**src/rtl/sys_arr_pkg.sv**
```systemverilog
// -----------------------------------------------------------------------------
// sys_arr_pkg
// Shared constants and types for the systolic-array result path.
//   DATA_W / ADDR_W / DEPTH : result word width, buffer address width, entries
//   cnt_t                   : drain length counter, wide enough to hold DEPTH
//   drain_state_t           : drain FSM states
//   sat_count()             : clamps a requested drain length to DEPTH
// -----------------------------------------------------------------------------
package sys_arr_pkg;

  localparam int DATA_W = 32;
  localparam int ADDR_W = 4;
  localparam int DEPTH  = 2 ** ADDR_W;
  localparam int CNT_W  = ADDR_W + 1;

  typedef logic [DATA_W-1:0] data_t;
  typedef logic [ADDR_W-1:0] addr_t;
  typedef logic [CNT_W-1:0]  cnt_t;

  typedef enum logic [1:0] {
    IDLE   = 2'd0,
    STREAM = 2'd1,
    DONE   = 2'd2
  } drain_state_t;

  // A request longer than the buffer drains every entry exactly once.
  function automatic cnt_t sat_count(input cnt_t count);
    return (count > cnt_t'(DEPTH)) ? cnt_t'(DEPTH) : count;
  endfunction

endpackage

```
**src/rtl/output_result_buffer_if.sv**
```systemverilog
// -----------------------------------------------------------------------------
// output_result_buffer_if
// Valid/ready stream carrying drained results toward the host/memory writer.
//   out_valid     : out_data/out_addr/out_entry_vld are valid
//   out_ready     : downstream accepts the word this cycle
//   out_data      : drained result word
//   out_addr      : buffer address the word came from
//   out_entry_vld : entry held a written result when it was loaded
// master = buffer side, slave = consumer side.
// -----------------------------------------------------------------------------
interface output_result_buffer_if;
  import sys_arr_pkg::*;

  logic  out_valid;
  logic  out_ready;
  data_t out_data;
  addr_t out_addr;
  logic  out_entry_vld;

  modport master (
    output out_valid, out_data, out_addr, out_entry_vld,
    input  out_ready
  );

  modport slave (
    input  out_valid, out_data, out_addr, out_entry_vld,
    output out_ready
  );

endinterface

```
**src/rtl/output_buffer_mem.sv**
```systemverilog
// -----------------------------------------------------------------------------
// output_buffer_mem
// DEPTH x DATA_W result storage plus a per-entry valid vector.
//   clk, rst       : clock, synchronous active-low reset (valid vector only)
//   i_wr_*         : write port; sets the entry's valid bit
//   i_clr_en/addr  : clears a valid bit; a same-edge write to it wins
//   i_rd_addr      : asynchronous read address
//   o_rd_data/vld  : word and valid bit at i_rd_addr (pre-edge contents)
//   o_valid_bits   : full valid vector
//   o_overwrite    : one-cycle pulse, last write hit an already-valid entry
// -----------------------------------------------------------------------------
module output_buffer_mem
  import sys_arr_pkg::*;
(
  input  logic             clk,
  input  logic             rst,
  input  logic             i_wr_en,
  input  addr_t            i_wr_addr,
  input  data_t            i_wr_data,
  input  logic             i_clr_en,
  input  addr_t            i_clr_addr,
  input  addr_t            i_rd_addr,
  output data_t            o_rd_data,
  output logic             o_rd_vld,
  output logic [DEPTH-1:0] o_valid_bits,
  output logic             o_overwrite
);

  data_t            r_mem [DEPTH];
  logic [DEPTH-1:0] r_valid;
  logic             r_overwrite;

  // NOTE: the data array has no reset; the valid vector says which entries
  // mean anything, so clearing storage would only cost reset fan-out.
  // Writes are still blocked while reset is asserted.
  always_ff @(posedge clk) begin
    if (rst && i_wr_en) begin
      r_mem[i_wr_addr] <= i_wr_data;
    end
  end

  // NOTE: state uses non-blocking assignments so every flop samples pre-edge
  // values. With two non-blocking writes to the same bit, the later one
  // takes effect, which gives the write-over-clear priority below.
  always_ff @(posedge clk) begin
    if (!rst) begin
      r_valid     <= '0;
      r_overwrite <= 1'b0;
    end else begin
      r_overwrite <= i_wr_en & r_valid[i_wr_addr];
      if (i_clr_en) begin
        r_valid[i_clr_addr] <= 1'b0;
      end
      if (i_wr_en) begin
        r_valid[i_wr_addr] <= 1'b1;
      end
    end
  end

  assign o_rd_data    = r_mem[i_rd_addr];
  assign o_rd_vld     = r_valid[i_rd_addr];
  assign o_valid_bits = r_valid;
  assign o_overwrite  = r_overwrite;

endmodule

```
**src/rtl/output_result_buffer.sv**
```systemverilog
// -----------------------------------------------------------------------------
// output_result_buffer
// Captures accumulator results by address and, on command, streams a
// contiguous (wrapping) address range out over a valid/ready interface.
//   clk, rst        : clock, synchronous active-low reset
//   i_wr_en/addr/data : result writes from the column accumulator
//   i_drain_start   : start a drain (accepted only when idle)
//   i_drain_base    : first entry to drain
//   i_drain_count   : number of entries, saturated to DEPTH
//   o_out           : drained word stream (master side)
//   o_drain_busy    : a drain is in progress (STREAM or DONE)
//   o_drain_done    : one-cycle pulse at the end of a drain
//   o_overwrite     : one-cycle pulse, a write hit an already-valid entry
//   o_valid_bits    : per-entry valid vector
// -----------------------------------------------------------------------------
module output_result_buffer
  import sys_arr_pkg::*;
(
  input  logic                          clk,
  input  logic                          rst,
  input  logic                          i_wr_en,
  input  addr_t                         i_wr_addr,
  input  data_t                         i_wr_data,
  input  logic                          i_drain_start,
  input  addr_t                         i_drain_base,
  input  cnt_t                          i_drain_count,
  output_result_buffer_if.master        o_out,
  output logic                          o_drain_busy,
  output logic                          o_drain_done,
  output logic                          o_overwrite,
  output logic [DEPTH-1:0]              o_valid_bits
);

  drain_state_t r_state, w_next_state;

  addr_t r_ptr;            // address of the word currently in the out regs
  cnt_t  r_rem;            // words still to hand over, including the current one
  logic  r_out_valid;
  data_t r_out_data;
  addr_t r_out_addr;
  logic  r_out_entry_vld;

  cnt_t  w_count;
  logic  w_start, w_handshake, w_last;
  logic  w_load_first, w_load_next, w_load, w_bypass;
  addr_t w_ptr_next, w_load_addr;
  data_t w_mem_data;
  logic  w_mem_vld;

  assign w_count      = sat_count(i_drain_count);
  assign w_start      = (r_state == IDLE) & i_drain_start;
  assign w_handshake  = (r_state == STREAM) & r_out_valid & o_out.out_ready;
  assign w_last       = (r_rem == cnt_t'(1));
  assign w_load_first = w_start & (w_count != '0);
  assign w_load_next  = w_handshake & ~w_last;
  assign w_load       = w_load_first | w_load_next;
  assign w_ptr_next   = r_ptr + addr_t'(1);   // wraps DEPTH-1 -> 0
  assign w_load_addr  = w_load_first ? i_drain_base : w_ptr_next;

  // A write landing on the entry being loaded this edge is forwarded so the
  // stream never shows the stale word.
  assign w_bypass = i_wr_en & (i_wr_addr == w_load_addr);

  output_buffer_mem u_mem (
    .clk          (clk),
    .rst          (rst),
    .i_wr_en      (i_wr_en),
    .i_wr_addr    (i_wr_addr),
    .i_wr_data    (i_wr_data),
    .i_clr_en     (w_handshake),
    .i_clr_addr   (r_ptr),
    .i_rd_addr    (w_load_addr),
    .o_rd_data    (w_mem_data),
    .o_rd_vld     (w_mem_vld),
    .o_valid_bits (o_valid_bits),
    .o_overwrite  (o_overwrite)
  );

  // ---- FSM: state register ----
  always_ff @(posedge clk) begin
    if (!rst) begin
      r_state <= IDLE;
    end else begin
      r_state <= w_next_state;
    end
  end

  // ---- FSM: next state ----
  // NOTE: the default assignment first means no path leaves w_next_state
  // unassigned, so no latch is inferred.
  always_comb begin
    w_next_state = r_state;
    unique case (r_state)
      IDLE:    if (i_drain_start) w_next_state = (w_count != '0) ? STREAM : DONE;
      STREAM:  if (w_handshake && w_last) w_next_state = DONE;
      DONE:    w_next_state = IDLE;
      default: w_next_state = IDLE;
    endcase
  end

  // ---- FSM: outputs ----
  always_comb begin
    o_drain_busy = (r_state != IDLE);
    o_drain_done = (r_state == DONE);
  end

  // ---- Pointer, remaining count and output registers ----
  always_ff @(posedge clk) begin
    if (!rst) begin
      r_ptr           <= '0;
      r_rem           <= '0;
      r_out_valid     <= 1'b0;
      r_out_data      <= '0;
      r_out_addr      <= '0;
      r_out_entry_vld <= 1'b0;
    end else begin
      if (w_load_first) begin
        r_ptr <= i_drain_base;
        r_rem <= w_count;
      end else if (w_handshake) begin
        r_ptr <= w_ptr_next;
        r_rem <= r_rem - cnt_t'(1);
      end

      // Out regs change only on a load; without a handshake they hold.
      if (w_load) begin
        r_out_valid     <= 1'b1;
        r_out_data      <= w_bypass ? i_wr_data : w_mem_data;
        r_out_addr      <= w_load_addr;
        r_out_entry_vld <= w_bypass | w_mem_vld;
      end else if (w_handshake) begin
        r_out_valid     <= 1'b0;
      end
    end
  end

  assign o_out.out_valid     = r_out_valid;
  assign o_out.out_data      = r_out_data;
  assign o_out.out_addr      = r_out_addr;
  assign o_out.out_entry_vld = r_out_entry_vld;

endmodule
```
**src/flat_wrapper.sv**
```systemverilog
// flat-port wrapper written by rule: the top's interface ports become plain ports
module output_result_buffer_flat import sys_arr_pkg::*;
  (clk, rst, i_wr_en, i_wr_addr, i_wr_data, i_drain_start, i_drain_base, i_drain_count, o_drain_busy, o_drain_done, o_overwrite, o_valid_bits, o_out_out_valid, o_out_out_data, o_out_out_addr, o_out_out_entry_vld, o_out_out_ready);
  output_result_buffer_if o_out_i ();
  input  logic clk;
  input  logic rst;
  input  logic i_wr_en;
  input  addr_t i_wr_addr;
  input  data_t i_wr_data;
  input  logic i_drain_start;
  input  addr_t i_drain_base;
  input  cnt_t i_drain_count;
  output logic o_drain_busy;
  output logic o_drain_done;
  output logic o_overwrite;
  output logic [DEPTH-1:0] o_valid_bits;
  output wire logic [$bits(o_out_i.out_valid)-1:0] o_out_out_valid;
  output wire logic [$bits(o_out_i.out_data)-1:0] o_out_out_data;
  output wire logic [$bits(o_out_i.out_addr)-1:0] o_out_out_addr;
  output wire logic [$bits(o_out_i.out_entry_vld)-1:0] o_out_out_entry_vld;
  input wire logic [$bits(o_out_i.out_ready)-1:0] o_out_out_ready;
  assign o_out_out_valid = o_out_i.out_valid;
  assign o_out_out_data = o_out_i.out_data;
  assign o_out_out_addr = o_out_i.out_addr;
  assign o_out_out_entry_vld = o_out_i.out_entry_vld;
  assign o_out_i.out_ready = o_out_out_ready;
  output_result_buffer u_core (.clk(clk), .rst(rst), .i_wr_en(i_wr_en), .i_wr_addr(i_wr_addr), .i_wr_data(i_wr_data), .i_drain_start(i_drain_start), .i_drain_base(i_drain_base), .i_drain_count(i_drain_count), .o_out(o_out_i), .o_drain_busy(o_drain_busy), .o_drain_done(o_drain_done), .o_overwrite(o_overwrite), .o_valid_bits(o_valid_bits));
endmodule
```
**config.mk**
```make
export PLATFORM = asap7
export DESIGN_NAME = output_result_buffer_flat
export DESIGN_NICKNAME = d
export VERILOG_FILES = /design/src/rtl/sys_arr_pkg.sv /design/src/rtl/output_result_buffer_if.sv /design/src/rtl/output_buffer_mem.sv /design/src/rtl/output_result_buffer.sv /design/src/flat_wrapper.sv
export SDC_FILE = /design/constraint.sdc
export NUM_CORES = 1
export LEC_CHECK = 0
export BUFFER_PORTS_ARGS = -buffer_cell BUFx2_ASAP7_75t_R
export CAP_MARGIN = 20
export CORE_MARGIN = 1
export CORE_UTILIZATION = 56
export CORNER = BC
export CTS_CLUSTER_SIZE = 28
export DETAILED_ROUTE_END_ITERATION = 7
export HOLD_SLACK_MARGIN = 8.0
export PLACE_DENSITY = 0.78
export SKIP_CTS_REPAIR_TIMING = 1
export SLEW_MARGIN = 30
export SYNTH_ARGS = -nofsm -noshare
export SYNTH_HDL_FRONTEND = slang
export SYNTH_SLANG_ARGS = --single-unit
```
**constraint.sdc**
```tcl
# times in ps, capacitances in fF
create_clock -name clk -period 260 [get_ports clk]
set_input_delay 13 -clock clk [delete_from_list [all_inputs] [get_ports clk]]
set_output_delay 13 -clock clk [all_outputs]
set_load 1 [all_outputs]
```
==> reports/results.tsv, run 1 <==
stage	metric	value	unit
synthesis	net count after synthesis	3117	
synthesis	proportion of synthesized flip-flops having asynchronous set or reset	0	%
synthesis	share of synthesized area occupied by flip-flops and latches	42.0	%
synthesis	portion of synthesized cell area occupied by the leading cell type	42.0	%
routing	total vias in the final route	30600	
clock_tree	number of sinks on the clock net	578	
layout	number of fillers in the final layout	3214	
routing	final routed wire length divided by cell count	2.85	um
placed_design	DP Wirelength	6890	um
worst_setup_path	R2R cell count	9	
timing	upper clock frequency limit	3690	MHz
layout	proportion of layout cells with a drive suffix above 1	26.9	%
clock_tree	Reg clk slew, reported paths	15	ps
timing	Max-slew headroom	68.4	%
layout	multi-input gate area in the final layout	205	sq um
global_route	GRT Residual Overflow	0	
floorplanning	Horiz. Die Dim	28.8	um
worst_setup_path	required time of the worst setup path	332	ps
synthesis	register bit count reported by yosys	578	
routing	Antenna Violating Nets Remaining	0	
global_route	GRT Total Usage	14.0	%
worst_setup_path	most used cell along the critical path	OA211x2	
clock_tree	H-Tree Level Count	1	
worst_setup_path	element type at the critical path start	register	
synthesis	library cells used by synthesis	44	
worst_setup_path	cell family with the largest share of critical-path delay	compound AO/OA/AOI/OAI gates	
synthesis	leading register cell type out of synthesis	DFFHQNx1	
placed_design	input/output buffers	106	
floorplanning	number of top-level pins	107	
layout	commonest cells after routing, fill and taps aside	AO21x1 (618), DFFHQNx1 (574), NOR2x1 (526), BUFx2 (302), AND3x1 (196)	
hold_path	Hold Path End	u_core.r_rem[1]	
worst_setup_path	capture instance of the worst register-to-register path	u_core.o_out.out_data[5]	
floorplanning	starting density of the core	56.7	%
global_route	maximum number of pins on one net before global-route repair	60	
run	Max Cap Violations	0	
layout	final core area utilization	63.8	%
global_route	number of global-route vias before repair	26000	
timing	number of failing hold endpoints at the final stage	0	
hold_path	origin of the worst min-delay path	i_drain_count[1]	
clock_tree	Clock Path Buffers	3	
run_status	violated checks	negative setup slack	
worst_setup_path	buffers plus inverters on the worst setup path	2	
timing	Worst Clk Skew	10.3	ps
hold_path	Min-Delay Path Class	in2reg	
synthesis	gate count of the mapped netlist	3067	
worst_setup_path	Critical Path End Type	register	
synthesis	Yosys top cell by area	DFFHQNx1	
layout	area occupied by registers	169	sq um
timing	final period demand of the worst path	271	ps
synthesis	Cell Area, Synth	401	sq um
clock_tree	Clock Latency Late Sink	80	ps
timing	Finish-stage setup viols	32	
synthesis	biggest area contributors in the synthesized netlist	DFFHQNx1 (42%), AO21x1 (14%), NOR2x1 (11%), BUFx2 (5.1%), AND3x1 (4.5%)	
pwr	static leakage	275	nW
routing	total wire length after detailed routing	10300	um
layout	final layout net count	3400	
timing	total negative slack for setup checks	-234	ps
worst_setup_path	crit-path max cell delay	50	ps
worst_setup_path	worst path arrival time	343	ps
worst_setup_path	peak fanout along the critical path	6	
synthesis	Post-Syn Area per Cell	0.131	sq um
synthesis	count of warnings emitted by yosys	1	
timing	max-slew violation count	0	
worst_setup_path	Worst R2R Start	u_core.r_state[1]	
worst_setup_path	cell breakdown of the critical path	AND4x2 -> NAND2x2 -> BUFx6f -> BUFx3 -> OA211x2 -> OA211x2 -> OR4x1 -> OA22x2 -> AO32x1	
run_status	run status	complete, but fails checks	
floorplanning	Core Box Area	707	sq um
timing	RSZ-0062 raised after global routing	yes	
hold_path	hold path cells	6	
global_route	global-route wire length before repair	14900	um
routing	DRC violations left	0	
routing	drt pass-1 iters	4	
placed_design	Placer Congestion	0.626	
layout	most common library cell in the layout ignoring fill and taps	AO21x1	
pwr	Max IR drop VDD	14.7	mV
timing	Final WS setup	-11.3	ps
clock_tree	CTS tree	built	
floorplanning	die extent in y	28.8	um
timing	worst slew pin tran	101	ps
pwr	total power divided by cell area	26000	nW/um^2
routing	detail-routed via count per cell	8.46	
floorplanning	area of the die	827	sq um
layout	ant diodes	0	
floorplanning	Core Rows	98	
worst_setup_path	critical path class	reg2reg	
worst_setup_path	setup slack, reg-to-reg	-11	ps
timing	period utilisation layout	104	%
clock_tree	number of buffers added by the clock tree synthesis step	29	
clock_tree	clock root buffer	BUFx8	
routing	DR iter-0 viols	818	
worst_setup_path	cell type of the slowest stage on the worst timing path	DFFHQNx2	
layout	growth of design area from synthesis to finish	12.6	%
worst reg2reg max path, delay by kind of cell (launching register included):
| family | cells | stage delay [ps] |
|---|---|---|
| buf+inv | 2 | 36 |
| compound gates | 4 | 100 |
| simple gates | 3 | 77 |
| flops | 1 | 50 |
how the worst max path moves through the flow:
stage	from	endpoint	slack, ps	cells after the start
after detailed placement	i_drain_count[3]	u_core.o_out.out_data[20]	-19	11
final	u_core.r_state[1]	u_core.o_out.out_data[5]	-11	9
after floorplan	u_core.r_state[0]	u_core.o_out.out_data[3]	0.2	11
after global routing	u_core.r_state[1]	u_core.o_out.out_data[18]	-15	9
after CTS	u_core.r_ptr[0]	u_core.o_out.out_data[11]	-12	9
after global placement	i_drain_count[3]	u_core.o_out.out_data[14]	-16	11
cell type report:
| type | instances | area share (%) |
|---|---|---|
| Timing Repair Buffer | 563 | 11.5 |
| Clock buffer | 47 | 2.93 |
| Multi-Input combinational cell | 2050 | 45.3 |
| Sequential cell | 578 | 37.3 |
| Inverter | 128 | 1.24 |
| Clock inverter | 5 | 0.113 |
| Tap cell | 246 | 1.59 |
kinds of logic after synthesis:
logic type	share of synthesized area, %
compound gates	29.3
xor+xnor	0.200
buf+inv	7.33
flops	42.0
simple gates	21.2
registers in the layout, indices dropped and copies added, names as in the netlist:
signal	count
u_core.o_out.out_addr	4
u_core.o_out.out_data	32
u_core.o_out.out_entry_vld	1
u_core.o_out.out_valid	1
u_core.r_ptr	4
u_core.r_rem	5
u_core.r_state	2
u_core.u_mem.o_overwrite	1
u_core.u_mem.o_valid_bits	16
u_core.u_mem.r_mem	512
power by group:
| group | internal, mW | switching (mW) | leakage, nW |
|---|---|---|---|
| registers | 4.63 | 0.620 | 86.6 |
| clock network | 1.46 | 1.20 | 13.6 |
| logic | 2.10 | 1.72 | 175 |
| total | 8.18 | 3.55 | 275 |
cell usage after synthesis (2+ instances only):
cell type / number
NAND3x2: 2
BUFx3: 24
AOI211x1: 70
OAI21x1: 47
AO32x1: 28
NAND2x2: 2
OR4x1: 13
AO221x1: 39
OA31x2: 3
OR2x2: 23
BUFx6f: 3
OAI22x1: 2
NOR2x1: 527
AOI21x1: 69
AO211x2: 9
OA22x2: 30
BUFx2: 283
OA21x2: 55
OR3x1: 78
AND2x2: 27
AO21x1: 623
INVx1: 128
DFFHQNx1: 578
OA211x2: 77
AO33x2: 18
AOI22x1: 4
OA221x2: 3
XNOR2x2: 4
AOI221x1: 9
NAND2x1: 46
BUFx12f: 2
AND2x4: 2
AND4x1: 23
AND3x1: 206
through the flow:
step / cell area, sq um / setup WS (ps) / hold slack [ps] / total power [mW] / std cells
2_1_floorplan: 402 / 0.185 / 16.6 / 8.31 / 3067
3_3_place_gp: 421 / -15.6 / 43.3 / 8.90 / 3359
3_5_place_dp: 421 / -18.6 / 43.1 / 8.95 / 3359
4_1_cts: 434 / -11.9 / -42.3 / 11.5 / 3411
5_1_grt: 452 / -15.0 / 5.71 / 12.0 / 3617
6_report: 452 / -11.3 / 7.67 / 11.7 / 3617
metal layers:
layer  wire length (um)  vias up  track usage (%)
M5                  302        0             2.50
M7                    0        -                0
M1                    -    11200                -
M4                 1480      271             3.63
M2                 3430    16700             32.5
M6                    0        0                0
M3                 5080     2441             29.5
No activity file was read; power rests on OpenSTA's default activity.
==> run 2: changes to the inputs <==
--- a/config.mk
+++ b/config.mk
@@ -7,15 +7,15 @@
 export LEC_CHECK = 0
 export BUFFER_PORTS_ARGS = -buffer_cell BUFx2_ASAP7_75t_R
 export CAP_MARGIN = 20
-export CORE_MARGIN = 1
-export CORE_UTILIZATION = 56
+export CORE_MARGIN = 1.2
+export CORE_UTILIZATION = 62
 export CORNER = BC
 export CTS_CLUSTER_SIZE = 28
 export DETAILED_ROUTE_END_ITERATION = 7
 export HOLD_SLACK_MARGIN = 8.0
-export PLACE_DENSITY = 0.78
+export PLACE_DENSITY = 0.82
 export SKIP_CTS_REPAIR_TIMING = 1
-export SLEW_MARGIN = 30
+export SLEW_MARGIN = 25
 export SYNTH_ARGS = -nofsm -noshare
 export SYNTH_HDL_FRONTEND = slang
 export SYNTH_SLANG_ARGS = --single-unit
==> constraint.sdc (replaced) <==
# times in ps, capacitances in fF
create_clock -name clk -period 290 [get_ports clk]
set_input_delay 14.5 -clock clk [delete_from_list [all_inputs] [get_ports clk]]
set_output_delay 14.5 -clock clk [all_outputs]
set_load 1 [all_outputs]
==> run 2 against run 1 <==
The run still ends with negative setup slack unresolved. Register-to-register slack improved by 6 ps. Total power decreased by 13%. Worst setup slack improved by 6.3 ps. Sequential share of layout area increased by 1.1 points. First-iteration DRC count increased by 26%. Critical path type unchanged. Wire length decreased by 1.7%. Count of clock-buffer cells in the layout decreased by 3.
==> reports/results.tsv, run 2 (synthesis results as in run 1) <==
stage	metric	value	unit
run_status	run status	complete, but fails checks	
run_status	violated checks	negative setup slack	
worst_setup_path	cell type of the slowest stage on the worst timing path	DFFHQNx2	
hold_path	Hold Path End	u_core.u_mem.r_mem[1][1]	
layout	final layout net count	3302	
layout	number of fillers in the final layout	2892	
layout	proportion of layout cells with a drive suffix above 1	24.3	%
pwr	total power divided by cell area	23400	nW/um^2
clock_tree	number of buffers added by the clock tree synthesis step	29	
routing	total vias in the final route	30100	
floorplanning	number of top-level pins	107	
worst_setup_path	cell breakdown of the critical path	XOR2x2 -> AO21x2 -> BUFx24 -> AND3x1 -> AO221x1 -> OA211x2 -> OA31x2 -> AOI21x1	
clock_tree	CTS tree	built	
floorplanning	die extent in y	27.8	um
layout	growth of design area from synthesis to finish	9.20	%
worst_setup_path	Worst Setup SP	u_core.r_ptr[1]	
routing	total wire length after detailed routing	10100	um
placed_design	Placer Congestion	0.606	
global_route	global-route wire length before repair	14700	um
clock_tree	Reg clk slew, reported paths	21	ps
worst_setup_path	Worst R2R Start	u_core.r_ptr[1]	
worst_setup_path	critical path class	reg2reg	
worst_setup_path	Critical Path End Type	register	
worst_setup_path	setup slack, reg-to-reg	-5	ps
global_route	maximum number of pins on one net before global-route repair	81	
worst_setup_path	worst path arrival time	365	ps
routing	drt pass-1 iters	6	
run	Max Cap Violations	0	
layout	ant diodes	0	
worst_setup_path	R2R cell count	8	
global_route	GRT Total Usage	14.8	%
clock_tree	Clock Latency Late Sink	80	ps
worst_setup_path	required time of the worst setup path	360	ps
placed_design	placed cell count	3252	
layout	commonest cells after routing, fill and taps aside	AO21x1 (621), DFFHQNx1 (576), NOR2x1 (527), BUFx2 (304), AND3x1 (196)	
timing	Max-slew headroom	55.4	%
floorplanning	starting density of the core	62.9	%
routing	DRC violations left	0	
routing	detail-routed via count per cell	8.59	
timing	Finish-stage setup viols	9	
clock_tree	H-Tree Level Count	1	
placed_design	worst slack at placement	1.70	ps
hold_path	origin of the worst min-delay path	i_wr_data[1]	
timing	RSZ-0062 raised after global routing	yes	
timing	total negative slack for setup checks	-19.1	ps
timing	worst slew pin tran	143	ps
worst_setup_path	buffers plus inverters on the worst setup path	1	
routing	DR iter-0 viols	1033	
hold_path	Min-Delay Path Class	in2reg	
clock_tree	clock root buffer	BUFx8	
layout	register with the most flip-flops	u_core.u_mem.r_mem	
worst_setup_path	crit-path max cell delay	49	ps
timing	period utilisation layout	102	%
worst_setup_path	element type at the critical path start	register	
pwr	static leakage	261	nW
clock_tree	Clock Path Buffers	3	
floorplanning	area of the die	775	sq um
placed_design	input/output buffers	106	
floorplanning	Core Rows	93	
worst_setup_path	capture instance of the worst register-to-register path	u_core.o_out.out_data[3]	
layout	most common library cell in the layout ignoring fill and taps	AO21x1	
worst_setup_path	peak fanout along the critical path	80	
timing	Final WS setup	-5.02	ps
layout	non-filler instance count after layout	3507	
timing	upper clock frequency limit	3390	MHz
routing	final routed wire length divided by cell count	2.88	um
timing	number of failing hold endpoints at the final stage	0	
floorplanning	Core Box Area	637	sq um
floorplanning	Horiz. Die Dim	27.8	um
global_route	number of global-route vias before repair	25800	
placed_design	DP Wirelength	6590	um
clock_tree	number of sinks on the clock net	578	
layout	flip-flop count of the largest register, all copies and words added	512	
timing	max-slew violation count	0	
routing	Antenna Violating Nets Remaining	0	
global_route	GRT Residual Overflow	0	
pwr	Max IR drop VDD	8.82	mV
hold_path	hold path cells	5	
timing	final period demand of the worst path	295	ps
timing	Worst Clk Skew	10.0	ps
worst_setup_path	cell family with the largest share of critical-path delay	compound AO/OA/AOI/OAI gates	
==> run 2: changes by cell type in the layout (fill, tap and decap cells not counted), sizes merged <==
cell | before | now
OA211 | 78 | 77
BUF | 610 | 511
AND3 | 208 | 207
INV | 133 | 137
==> run 2: where the power goes <==
group	internal (mW)	switching [mW]	total (mW)	leakage, nW
logic	1.76	1.51	3.28	162
clock network	1.20	1.08	2.28	12.6
registers	4.15	0.549	4.70	86.5
==> run 2: worst reg2reg max path: cells and delay by family, from the launching register on <==
kind	cells	stage delay (ps)
simple gates	1	74
compound gates	5	108
xor+xnor	1	28
buf+inv	1	27
flops	1	49
==> run 2: worst max-delay path by stage <==
| stage | depth (start not counted) | slack (ps) | endpoint |
|---|---|---|---|
| after floorplan | 11 | 18 | u_core.o_out.out_data[3] |
| after global placement | 7 | 7 | u_core.o_out.out_data[29] |
| after detailed placement | 7 | 2 | u_core.o_out.out_data[29] |
| after CTS | 7 | 3 | u_core.o_out.out_data[22] |
| after global routing | 10 | -3 | u_core.o_out.out_data[20] |
| final | 8 | -5 | u_core.o_out.out_data[3] |
==> run 2: layout make-up <==
class / count / area (sq um) / area share, %
Clock inverter: 9 / 0.758 / 0.173
Clock buffer: 44 / 12.1 / 2.77
Sequential cell: 578 / 169 / 38.5
Multi-Input combinational cell: 2048 / 204 / 46.5
Tap cell: 233 / 6.79 / 1.55
Timing Repair Buffer: 467 / 40.5 / 9.26
Inverter: 128 / 5.60 / 1.28
==> run 2: through the flow <==
step,util [%],hold slack [ps],instance area (sq um),total power [mW]
2_1_floorplan,-,18.1,401,7.43
3_3_place_gp,64.3,44.4,410,7.85
3_5_place_dp,64.3,44.1,410,7.89
4_1_cts,66.4,-39.7,423,10.1
5_1_grt,68.7,8.04,438,10.5
6_report,68.7,6.46,438,10.2
==> run 2: metal layers <==
| layer | up-vias | part of all wire (%) | global-route usage (%) | wire [um] |
|---|---|---|---|---|
| M5 | 6 | 2.3 | 2.20 | 236 |
| M2 | 16100 | 32 | 34.4 | 3230 |
| M1 | 11000 | - | - | - |
| M4 | 249 | 16 | 3.90 | 1620 |
| M6 | 0 | 0.069 | 0 | 7 |
| M3 | 2740 | 50 | 31.4 | 5020 |
| M7 | - | 0 | 0 | 0 |
==> run 3: changes to the inputs <==
--- a/config.mk
+++ b/config.mk
@@ -14,6 +14,7 @@
 export DETAILED_ROUTE_END_ITERATION = 7
 export HOLD_SLACK_MARGIN = 8.0
 export PLACE_DENSITY = 0.82
+export SETUP_SLACK_MARGIN = 40.0
 export SKIP_CTS_REPAIR_TIMING = 1
 export SLEW_MARGIN = 25
 export SYNTH_ARGS = -nofsm -noshare
==> run 3 against run 2 <==
The flow now finishes without violations. Sequential power about the same. Clock skew up 3.2 ps. Largest cell class unchanged. Global-route usage about the same. Flip-flop and latch count unchanged. Via count up 1.8%. Utilization up 1.1 points. Critical endpoint is now u_core.o_out.out_data[17]. Hold slack better by 0.18 ps. Register-to-register slack better by 9 ps.
==> reports/results.tsv, run 3 (synthesis results as in run 1) <==
stage	metric	value	unit
run_status	run status	finished clean	
clock_tree	Reg clk slew, reported paths	18	ps
timing	RSZ-0062 raised after global routing	yes	
pwr	Max IR drop VDD	9.89	mV
clock_tree	Clock Latency Late Sink	84	ps
floorplanning	starting density of the core	62.9	%
hold_path	Hold Path End	u_core.r_rem[0]	
pwr	Power, Total	10.6	mW
routing	total vias in the final route	30700	
placed_design	Placer Congestion	0.623	
layout	most common library cell in the layout ignoring fill and taps	AO21x1	
worst_setup_path	Worst R2R Start	u_core.r_state[0]	
layout	multi-input gate area in the final layout	204	sq um
floorplanning	Core Box Area	637	sq um
layout	flip-flop count of the largest register, all copies and words added	512	
routing	detail-routed via count per cell	8.67	
pwr	combinational share of power	32.2	%
floorplanning	die extent in y	27.8	um
floorplanning	Core Rows	93	
worst_setup_path	element type at the critical path start	register	
layout	final core area utilization	69.8	%
clock_tree	number of sinks on the clock net	578	
routing	DRC violations left	0	
timing	upper clock frequency limit	3500	MHz
routing	DR iter-0 viols	877	
worst_setup_path	critical path class	reg2reg	
placed_design	DP Wirelength	6630	um
worst_setup_path	required time of the worst setup path	356	ps
global_route	maximum number of pins on one net before global-route repair	66	
global_route	number of global-route vias before repair	25700	
worst_setup_path	Worst Setup SP	u_core.r_state[0]	
layout	ant diodes	0	
timing	Worst Clk Skew	13.2	ps
timing	total negative slack for setup checks	0	ps
worst_setup_path	Critical Path End Type	register	
global_route	GRT Residual Overflow	0	
global_route	global-route wire length before repair	14600	um
worst_setup_path	peak fanout along the critical path	40	
clock_tree	H-Tree Level Count	1	
routing	drt pass-1 iters	4	
pwr	static leakage	268	nW
layout	proportion of layout cells with a drive suffix above 1	25.3	%
worst_setup_path	R2R cell count	8	
hold_path	Min-Delay Path Class	in2reg	
routing	final routed wire length divided by cell count	2.90	um
pwr	total power divided by cell area	23800	nW/um^2
hold_path	hold path cells	7	
clock_tree	CTS tree	built	
layout	growth of design area from synthesis to finish	10.9	%
floorplanning	Horiz. Die Dim	27.8	um
floorplanning	number of top-level pins	107	
placed_design	dpl cell area	410	sq um
pwr	clock network fraction of total power	23.5	%
worst_setup_path	worst path arrival time	352	ps
global_route	GRT Total Usage	14.8	%
timing	Finish-stage setup viols	0	
timing	max-slew violation count	0	
clock_tree	Clock Path Buffers	3	
pwr	net switching power figure	3.22	mW
timing	number of failing hold endpoints at the final stage	0	
clock_tree	number of buffers added by the clock tree synthesis step	30	
layout	commonest cells after routing, fill and taps aside	AO21x1 (619), DFFHQNx1 (575), NOR2x1 (526), BUFx2 (305), AND3x1 (196)	
layout	number of fillers in the final layout	2874	
run	Max Cap Violations	0	
pwr	portion of total power attributed to sequential cells	44.3	%
timing	period utilisation layout	98.6	%
layout	final standard cell area without fillers	445	sq um
layout	area occupied by registers	169	sq um
worst_setup_path	capture instance of the worst register-to-register path	u_core.o_out.out_data[17]	
timing	worst slew pin tran	185	ps
pwr	cell internal pwr	7.38	mW
routing	Antenna Violating Nets Remaining	0	
hold_path	origin of the worst min-delay path	i_drain_count[0]	
layout	register with the most flip-flops	u_core.u_mem.r_mem	
worst_setup_path	setup slack, reg-to-reg	4	ps
routing	total wire length after detailed routing	10300	um
floorplanning	area of the die	775	sq um
placed_design	input/output buffers	106	
pwr	Switching Fraction	30.4	%
timing	final period demand of the worst path	286	ps
layout	final layout net count	3330	
clock_tree	clock root buffer	BUFx8	
timing	Max-slew headroom	42.3	%
run 3: changes by cell type in the layout (fill, tap and decap cells not counted), sizes merged:
| cell | delta |
|---|---|
| BUF | +28 |
| CKINVDC | +1 |
run 3: per-layer routing:
metal | share of wire (%) | wire [um] | track usage, %
M2 | 32 | 3270 | 34.9
M3 | 49 | 5060 | 30.7
M4 | 16 | 1640 | 3.70
M5 | 2.6 | 268 | 2.59
M6 | 0.19 | 19 | 0
M7 | 0 | 0 | 0
run 3: final cells by class:
cell class / instances / share of cell area (%)
repair buffers: 494 / 10.2
inverters: 128 / 1.26
clock inverters: 10 / 0.265
multi-input cells: 2048 / 45.9
flip-flops and latches: 578 / 37.9
clock buffers: 45 / 3.05
well taps: 233 / 1.53
run 3: per-stage QoR:
step / cells / setup WS [ps] / hold slack (ps)
after floorplan: 3067 / 31.2 / 18.1
after global placement: 3242 / 2.69 / 45.0
after detailed placement: 3242 / 2.90 / 45.0
after CTS: 3297 / 3.74 / -41.5
after global routing: 3536 / 3.92 / 6.11
final: 3536 / 4.06 / 6.64
run 3: how the worst max path moves through the flow:
stage | cells after the start | endpoint
after floorplan | 10 | u_core.o_out.out_data[21]
after global placement | 10 | u_core.o_out.out_data[19]
after detailed placement | 10 | u_core.o_out.out_data[21]
after CTS | 9 | u_core.o_out.out_data[18]
after global routing | 9 | u_core.o_out.out_data[2]
final | 8 | u_core.o_out.out_data[17]
run 3: critical path: stages (launching register included):
cell and delay (ps):
DFFHQNx1 49, AND3x4 32, AO21x2 31, BUFx10 24
AND3x1 22, AO221x1 22, OA21x2 15, AO33x2 31
AOI211x1 10
run 3: power by group through the flow:
stage	registers, mW	logic (mW)	clock network, mW
final	4.70	3.41	2.49
after global routing	4.73	3.52	2.56
after CTS	4.70	3.15	2.48
after detailed placement	4.79	3.13	0
after global placement	4.78	3.09	0
after floorplan	4.73	2.75	0
